--- src/rtl/life_pkg.sv ---
// rtl/life_pkg.sv - shared states, board size default and pattern encodings for the life sequencer.
package life_pkg;

    localparam int BOARD_BITS_DEF = 6;
    localparam int PAT_ADDR_BITS  = 6;

    typedef enum logic [2:0] {
        ST_IDLE,
        ST_LOAD,
        ST_COPY,
        ST_EVAL,
        ST_FLUSH
    } state_e;

    localparam logic [1:0] PAT_CLEAR   = 2'd0;
    localparam logic [1:0] PAT_UW      = 2'd1;
    localparam logic [1:0] PAT_GLIDER  = 2'd2;
    localparam logic [1:0] PAT_CHECKER = 2'd3;

    // 8x8 bitmaps, bit index = row*8 + col
    localparam logic [63:0] PAT_UW_BITS      = 64'h50A8_8888_0609_0909;
    localparam logic [63:0] PAT_GLIDER_BITS  = 64'h0000_0000_0007_0402;
    localparam logic [63:0] PAT_CHECKER_BITS = 64'hAA55_AA55_AA55_AA55;

endpackage

--- src/rtl/life_pattern_rom.sv ---
// rtl/life_pattern_rom.sv - combinational pattern ROM indexed by {pattern select, cell address}.
module life_pattern_rom
    import life_pkg::*;
#(
    parameter int ADDR_BITS = BOARD_BITS_DEF
) (
    input  logic [1:0]           sel_i,
    input  logic [ADDR_BITS-1:0] addr_i,
    output logic                 data_o
);

    logic [PAT_ADDR_BITS-1:0] idx;
    logic [63:0]              bits;

    always_comb begin
        idx  = PAT_ADDR_BITS'(addr_i);
        bits = '0;
        case (sel_i)
            PAT_CLEAR:   bits = '0;
            PAT_UW:      bits = PAT_UW_BITS;
            PAT_GLIDER:  bits = PAT_GLIDER_BITS;
            PAT_CHECKER: bits = PAT_CHECKER_BITS;
        endcase
        data_o = bits[idx];
    end

endmodule

--- src/rtl/life_sequencer.sv ---
// rtl/life_sequencer.sv - sweep sequencer driving load/copy/evaluate passes over the life board.
module life_sequencer
    import life_pkg::*;
#(
    parameter int BOARD_BITS = BOARD_BITS_DEF,
    parameter int SPEED_BITS = 3
) (
    input  logic                  clk_i,
    input  logic                  reset_i,
    input  logic                  frame_tick_i,
    input  logic                  run_i,
    input  logic                  step_i,
    input  logic                  load_i,
    input  logic [1:0]            pattern_sel_i,
    input  logic [SPEED_BITS-1:0] speed_i,
    output logic [BOARD_BITS-1:0] rd_addr_o,
    output logic [BOARD_BITS-1:0] wr_addr_o,
    output logic                  copy_we_o,
    output logic                  eval_we_o,
    output logic                  load_we_o,
    output logic                  load_data_o,
    output logic                  show_prev_o,
    output logic                  busy_o,
    output logic                  gen_done_o,
    output logic [15:0]           gen_count_o
);

    localparam logic [BOARD_BITS-1:0] LAST_ADDR = '1;

    state_e                state_q, state_d;
    logic [BOARD_BITS-1:0] addr_q, addr_d, wr_addr_q;
    logic [SPEED_BITS-1:0] div_q, div_d;
    logic [1:0]            sel_q, sel_d;
    logic [15:0]           gen_count_q, gen_count_d;
    logic                  copy_we_q, eval_we_q, load_we_q;
    logic                  idle, sweeping, last, go, gen_end;

    always_comb begin
        idle     = (state_q == ST_IDLE);
        sweeping = (state_q == ST_LOAD) || (state_q == ST_COPY) || (state_q == ST_EVAL);
        last     = sweeping && (addr_q == LAST_ADDR);
        // >= rather than == so a lowered speed fires on the next tick
        go       = idle && run_i && frame_tick_i && (div_q >= speed_i);
        // FLUSH after EVAL is the only FLUSH carrying the final eval write
        gen_end  = (state_q == ST_FLUSH) && eval_we_q;

        state_d     = state_q;
        addr_d      = sweeping ? addr_q + BOARD_BITS'(1) : '0;
        div_d       = div_q;
        sel_d       = sel_q;
        gen_count_d = gen_count_q + 16'(gen_end);

        if (idle && run_i && frame_tick_i) begin
            div_d = go ? '0 : div_q + SPEED_BITS'(1);
        end

        case (state_q)
            ST_IDLE: begin
                if (load_i) begin
                    state_d = ST_LOAD;
                    sel_d   = pattern_sel_i;
                end else if (go || (step_i && !run_i)) begin
                    state_d = ST_COPY;
                end
            end
            ST_LOAD:  if (last) state_d = ST_FLUSH;
            ST_COPY:  if (last) state_d = ST_EVAL;
            ST_EVAL:  if (last) state_d = ST_FLUSH;
            ST_FLUSH: state_d = ST_IDLE;
            default:  state_d = ST_IDLE;
        endcase

        busy_o      = !idle;
        gen_done_o  = gen_end;
        show_prev_o = (state_q == ST_COPY) || (state_q == ST_EVAL) || gen_end;
    end

    always_ff @(posedge clk_i or posedge reset_i) begin
        if (reset_i) begin
            state_q     <= ST_IDLE;
            addr_q      <= '0;
            wr_addr_q   <= '0;
            copy_we_q   <= 1'b0;
            eval_we_q   <= 1'b0;
            load_we_q   <= 1'b0;
            div_q       <= '0;
            sel_q       <= PAT_CLEAR;
            gen_count_q <= '0;
        end else begin
            state_q     <= state_d;
            addr_q      <= addr_d;
            wr_addr_q   <= addr_q;
            copy_we_q   <= (state_q == ST_COPY);
            eval_we_q   <= (state_q == ST_EVAL);
            load_we_q   <= (state_q == ST_LOAD);
            div_q       <= div_d;
            sel_q       <= sel_d;
            gen_count_q <= gen_count_d;
        end
    end

    life_pattern_rom #(
        .ADDR_BITS (BOARD_BITS)
    ) u_rom (
        .sel_i  (sel_q),
        .addr_i (wr_addr_q),
        .data_o (load_data_o)
    );

    assign rd_addr_o   = addr_q;
    assign wr_addr_o   = wr_addr_q;
    assign copy_we_o   = copy_we_q;
    assign eval_we_o   = eval_we_q;
    assign load_we_o   = load_we_q;
    assign gen_count_o = gen_count_q;

endmodule

--- config.mk ---
export PLATFORM = ihp-sg13g2
export DESIGN_NAME = life_sequencer
export DESIGN_NICKNAME = d
export VERILOG_FILES = /design/src/rtl/life_pkg.sv /design/src/rtl/life_pattern_rom.sv /design/src/rtl/life_sequencer.sv
export SDC_FILE = /design/constraint.sdc
export NUM_CORES = 1
export LEC_CHECK = 0
export BUFFER_PORTS_ARGS = -buffer_cell sg13g2_buf_2
export CAP_MARGIN = 30
export CORE_MARGIN = 24
export CORE_UTILIZATION = 35
export CTS_CLUSTER_DIAMETER = 200
export DETAILED_ROUTE_END_ITERATION = 6
export PLACE_DENSITY = 0.6
export SLEW_MARGIN = 25
export SYNTH_ARGS = -nofsm -noshare
export SYNTH_HDL_FRONTEND = slang
export SYNTH_SLANG_ARGS = --single-unit
--- constraint.sdc ---
create_clock -name clk_i -period 1.58 [get_ports clk_i]
set_input_delay 0.079 -clock clk_i [delete_from_list [all_inputs] [get_ports clk_i]]
set_output_delay 0.079 -clock clk_i [all_outputs]
set_load 0.05 [all_outputs]
==> impl_summary.log, run 1 <==
INFO  metric timing.final.max_slew_violations = 0
INFO  metric worst-setup-path-type = reg2reg
INFO  metric layout_commonest_cell = buf_2
INFO  metric worstSetupEndpointType = flip-flop
INFO  metric drt.antenna.violating_nets = 0
INFO  metric initial_utilization = 37.6%
INFO  metric synth_area_per_cell = 18.8 sq um
INFO  metric min_path_type = in2reg
INFO  metric die_h = 145 microns
INFO  metric design.core.area = 8750 sq um
INFO  metric worst_ep_arrival_time = 1.45 ns
INFO  metric timing.slew.headroom = 81.2%
INFO  metric finalSetupViolations = 0
INFO  metric syn_inst = 175
INFO  metric tritoncts_clock_tree = built
INFO  metric setup_slack = 0.235 ns
INFO  metric io_pins = 46
INFO  metric cts.repair.resized = 0
INFO  metric clk_pin_slew = 0.04 ns
INFO  metric drtPass1Iterations = 4
INFO  metric cts_sinks = 39
INFO  metric post-route-min-period = 1.34 ns
INFO  metric syn_nets = 186
INFO  metric worstSetupStartpointType = flip-flop
INFO  metric route.detailed.wl_per_inst = 24.5 microns
INFO  metric via_per_inst = 5.56
INFO  metric place_hpwl = 4.47 mm
INFO  metric switching_power_total = 231 uW
INFO  metric insertedDiodeCount = 0
INFO  metric non_filler_cells_in_the_finished_layout = 234
INFO  metric grt-busiest-layer = Metal2
INFO  metric p_sw_share = 13.1%
INFO  metric post-cts-setup-buffers = 0
INFO  metric pin_count_of_the_biggest_net_entering_global_routing = 9
INFO  metric worst-endpoint-required = 1.69 ns
INFO  metric tritoncts.num_buffers = 9
INFO  metric post_route_cells_drive_above_1_share = 24.8%
INFO  metric globalRoute.totalOverflow = 0
INFO  metric initial_antenna_violation_count = 0
INFO  metric cts.root.buffer_cell = buf_4
INFO  metric synth-seq-area-share = 58.1%
INFO  metric use_metal2 = 9.35%
INFO  metric critPathMaxFanout = 8
INFO  metric power.clock.fraction = 23.8%
INFO  metric flow.area_growth_from_synthesis = 17.0%
INFO  metric cell_area_synth = 3290 sq um
INFO  metric clk_latency = 0.22 ns
INFO  metric first_global_vias = 1420
INFO  metric clock_skew_after_layout = 0.00317 ns
INFO  metric use_metal4 = 0%
INFO  metric floorplan.die.width = 145 microns
INFO  metric final_hold_viol_count = 0
INFO  metric number_of_max_fanout_violations_in_the_final_report = 0
INFO  metric clockBufferDepth = 2
INFO  metric portBuffers = 45
INFO  metric rsz0062_at_grt = false
INFO  metric fin_tns_setup = 0 ns
INFO  metric period_share = 85.1%
INFO  metric dp_cells = 224
INFO  metric synth.ff_latch_count = 39
INFO  metric finalWirelength = 5.72 mm
INFO  metric synthesis.yosys.warnings = 1
INFO  metric routed-via-count = 1300
INFO  metric max_cap_violations = 0
INFO  metric leakagePower = 323 nW
INFO  metric stdcell_area = 3850 sq um
INFO  metric internal_power = 1.53 mW
INFO  metric globalRoutemetal3Util = 6.49%
INFO  metric route.detailed.drc = 0
INFO  metric globalRouteTotalUtil = 3.88%
INFO  metric peak_clock_frequency_supported_by_timing = 744 MHz
INFO  metric first_iter_violations = 52
INFO  metric tightest_slew = 0.470 ns
INFO  metric rows = 24
INFO  metric max-vdd-ir-drop = 2040 uV
INFO  metric tap_cells = 0
INFO  metric design.final.nets = 246
INFO  metric synth.lib_cells_used.distinct = 28
INFO  metric place_area = 3710 sq um
INFO  metric wire_length_of_the_first_global_routing_pass = 9.13 mm
INFO  metric most-common-layout-cells = buf_2 (46), dfrbpq_1 (39), nor2_1 (16)
INFO  metric p_seq_share = 74.3%
INFO  metric floorplan.die_area = 21000 sq um
INFO  metric cts-htree-levels = 3
INFO  metric postCtsHoldBufs = 0
INFO  metric result_of_the_run = completed
INFO  metric rrSetupSlack = 0.24 ns
INFO  metric dominantRegCellSynth = dfrbpq_1
INFO  metric cellPowerDensity = 458 nW/um^2
INFO  metric dp_slack = 0.249 ns
INFO  metric place_congestion = 0.504
INFO  metric pwr-share-comb = 1.9%
[synthesized netlist by cell type (3+ instances only)]
cell,number,area [sq um]
buf_1,5,36.3
nand2b_1,11,99.8
a22oi_1,3,32.5
inv_1,11,59.9
nand3_1,9,81.6
nand4_1,5,54.4
nor3_1,4,36.3
mux2_1,3,54.4
o21ai_1,10,90.7
and2_1,4,36.3
a221oi_1,4,58.1
dfrbpq_1,39,1910
xor2_1,7,102
nor2_1,16,116
nand2_1,13,94.3
xnor2_1,15,218
[state kept, by name, summed over array words and instances, names as in the netlist]
register,count
state_q,3
gen_count_o,16
sel_q,2
eval_we_o,1
load_we_o,1
wr_addr_o,6
rd_addr_o,6
copy_we_o,1
div_q,3
[final cells by class]
type,count,area (sq um)
Sequential cell,39,1910
Multi-Input combinational cell,119,1260
Clock buffer,9,131
Fill cell,542,4900
Timing Repair Buffer,55,483
Clock inverter,1,5.44
Inverter,11,59.9
[critical path: stages, from the launching register on]
cell and delay (ns):
dfrbpq_1 0.25, nor2b_2 0.15, nand4_1 0.31, nor2_1 0.23, nand4_1 0.17, xnor2_1 0.11
[stage by stage]
| stage | utilization, % | total power, mW | hold slack (ns) |
|---|---|---|---|
| 2_1_floorplan | - | 1.34 | 0.210 |
| 6_report | 44.0 | 1.76 | 0.0473 |
| 4_1_cts | 44.0 | 1.78 | 0.0400 |
| 5_1_grt | 44.0 | 1.82 | 0.0280 |
| 3_3_place_gp | 42.4 | 1.36 | 0.233 |
| 3_5_place_dp | 42.4 | 1.36 | 0.237 |
[layer usage]
layer	vias to the layer above	wire length, microns
Metal5	-	0
Metal4	0	0
Metal2	559	3050
Metal3	0	2670
Metal1	741	-
[worst paths after layout]
path,start,endpoint,cells past startpoint
worst max-delay path,state_q[2],gen_count_o[10],5
worst min-delay path,pattern_sel_i[0],sel_q[0],2
worst max register to register,state_q[2],gen_count_o[10],5
worst min register to register,rd_addr_o[5],wr_addr_o[5],0
max in group asynchronous,reset_i,div_q[0],4
min in group asynchronous,reset_i,gen_count_o[15],2
[power groups by stage]
| stage | registers [mW] | logic (mW) | clock network, mW |
|---|---|---|---|
| 4_1_cts | 1.31 | 0.0342 | 0.435 |
| 2_1_floorplan | 1.32 | 0.0167 | 0 |
| 6_report | 1.31 | 0.0333 | 0.420 |
| 3_5_place_dp | 1.32 | 0.0340 | 0 |
| 5_1_grt | 1.31 | 0.0375 | 0.475 |
| 3_3_place_gp | 1.32 | 0.0334 | 0 |
[logic make-up after synthesis]
kind of cell	synth area share (%)
compound gates	6.56
flops	58.1
simple gates	20.4
mux	1.65
buf+inv	3.64
xor+xnor	9.71
Note: power is estimated with default switching activity, not from simulation.
==> inputs of run 2 (changes only) <==
CORE_ASPECT_RATIO = 1.2   (was default)
==> run 2 against run 1 <==
Sequential power about the same. Critical path depth grew 1. Critical path type is now reg2out. Highest routed layer is now Metal4. Critical endpoint is now load_data_o. Worst hold slack better by 0.0032 ns. Die area increased by 0.19%. Cell area is essentially flat. Sequential share of layout area about the same.
==> impl_summary.log, run 2 (synthesized netlist as in run 1, its figures left out) <==
INFO  metric place_area = 3720 sq um
INFO  metric layout_commonest_cell = buf_2
INFO  metric dp_cells = 224
INFO  metric clk_pin_slew = 0.04 ns
INFO  metric clk_latency = 0.22 ns
INFO  metric period_share = 84.1%
INFO  metric largest_register_ffs = 16
INFO  metric rrSetupSlack = 0.28 ns
INFO  metric max_cap_violations = 0
INFO  metric cts.root.buffer_cell = buf_4
INFO  metric die_h = 154 microns
INFO  metric first_iter_violations = 78
INFO  metric non_filler_cells_in_the_finished_layout = 234
INFO  metric clock_skew_after_layout = 0.00497 ns
INFO  metric globalRouteTotalUtil = 3.92%
INFO  metric post-route-min-period = 1.33 ns
INFO  metric post_route_cells_drive_above_1_share = 25.6%
INFO  metric portBuffers = 45
INFO  metric worst-setup-path-type = reg2out
INFO  metric via_per_inst = 5.54
INFO  metric flow.area_growth_from_synthesis = 17.1%
INFO  metric min_path_type = in2reg
INFO  metric critPathMaxFanout = 8
INFO  metric result_of_the_run = completed
INFO  metric fin_tns_setup = 0 ns
INFO  metric worstSetupEndpointType = output pin
INFO  metric design.core.area = 9010 sq um
INFO  metric design.final.nets = 246
INFO  metric tritoncts_clock_tree = built
INFO  metric tritoncts.num_buffers = 9
INFO  metric peak_clock_frequency_supported_by_timing = 753 MHz
INFO  metric cts.repair.resized = 0
INFO  metric rsz0062_at_grt = false
INFO  metric rows = 27
INFO  metric cellPowerDensity = 456 nW/um^2
INFO  metric wire_length_of_the_first_global_routing_pass = 8.76 mm
INFO  metric globalRoute.totalOverflow = 0
INFO  metric floorplan.die.width = 137 microns
INFO  metric finalSetupViolations = 0
INFO  metric timing.final.max_slew_violations = 0
INFO  metric cts_sinks = 39
INFO  metric initial_antenna_violation_count = 0
INFO  metric io_pins = 46
INFO  metric pin_count_of_the_biggest_net_entering_global_routing = 9
INFO  metric worst_ep_arrival_time = 1.25 ns
INFO  metric drtPass1Iterations = 4
INFO  metric max-vdd-ir-drop = 7400 uV
INFO  metric final_hold_viol_count = 0
INFO  metric finalWirelength = 5.56 mm
INFO  metric stdcell_area = 3850 sq um
INFO  metric place_hpwl = 4.44 mm
INFO  metric first_global_vias = 1340
INFO  metric clockBufferDepth = 2
INFO  metric leakagePower = 337 nW
INFO  metric timing.slew.headroom = 81.3%
INFO  metric post-cts-setup-buffers = 0
INFO  metric worstSetupStartpointType = flip-flop
INFO  metric most-common-layout-cells = buf_2 (48), dfrbpq_1 (39), nor2_1 (16)
INFO  metric routed-via-count = 1297
INFO  metric initial_utilization = 36.5%
INFO  metric tightest_slew = 0.469 ns
INFO  metric number_of_max_fanout_violations_in_the_final_report = 0
INFO  metric floorplan.die_area = 21000 sq um
INFO  metric route.detailed.drc = 0
INFO  metric cts-htree-levels = 3
INFO  metric insertedDiodeCount = 0
INFO  metric tap_cells = 0
INFO  metric postCtsHoldBufs = 0
INFO  metric worst-endpoint-required = 1.50 ns
INFO  metric place_congestion = 0.494
INFO  metric drt.antenna.violating_nets = 0
INFO  metric route.detailed.wl_per_inst = 23.7 microns
run 2: cell count changes in the layout (fill, tap and decap cells not counted):
cell   delta
buf_2     +2
buf_1     -2
run 2: critical path, cell delays in order, from the launching register on:
cell	delay, ns
dfrbpq_1	0.19
buf_1	0.14
nor4_1	0.18
a221oi_1	0.11
or4_1	0.20
o21ai_1	0.04
buf_2	0.16
run 2: final timing paths:
kind | from | depth (start not counted) | endpoint
worst max-delay path | wr_addr_o[0] | 6 | load_data_o
worst min-delay path | pattern_sel_i[0] | 2 | sel_q[0]
worst max register to register | state_q[2] | 5 | gen_count_o[10]
worst min register to register | rd_addr_o[3] | 0 | wr_addr_o[3]
max in group asynchronous | reset_i | 4 | gen_count_o[5]
min in group asynchronous | reset_i | 2 | wr_addr_o[5]
run 2: metrics by stage:
step                util [%]  total power [mW]  hold slack [ns]  setup slack (ns)
detailed placement      41.2              1.36            0.238             0.258
finish                  42.7              1.76           0.0505             0.251
global route            42.7              1.82           0.0169            0.0878
CTS                     42.7              1.78           0.0381             0.244
floorplan                  -              1.34            0.210             0.265
global placement        41.2              1.36            0.235             0.306
run 2: metal layers:
layer   vias up  wire [microns]  share of wire, %  track usage, %
Metal5        -               0                 0               0
Metal4        0              15              0.27               0
Metal3        2            2280                41            5.85
Metal2      552            3260                59            10.3
Metal1      743               -                 -               -
run 2: area by class of cell:
type                            instances  area, sq um
Fill cell                             565         5160
Sequential cell                        39         1910
Multi-Input combinational cell        119         1260
Timing Repair Buffer                   55          486
Clock buffer                            9          131
Inverter                               11         59.9
Clock inverter                          1         5.44
run 2: where the power goes:
part           total (mW)  switching, mW  internal, mW
Combinational      0.0333         0.0202        0.0131
Clock               0.415          0.204         0.210
Sequential           1.31        0.00130          1.31
Total                1.76          0.226          1.53
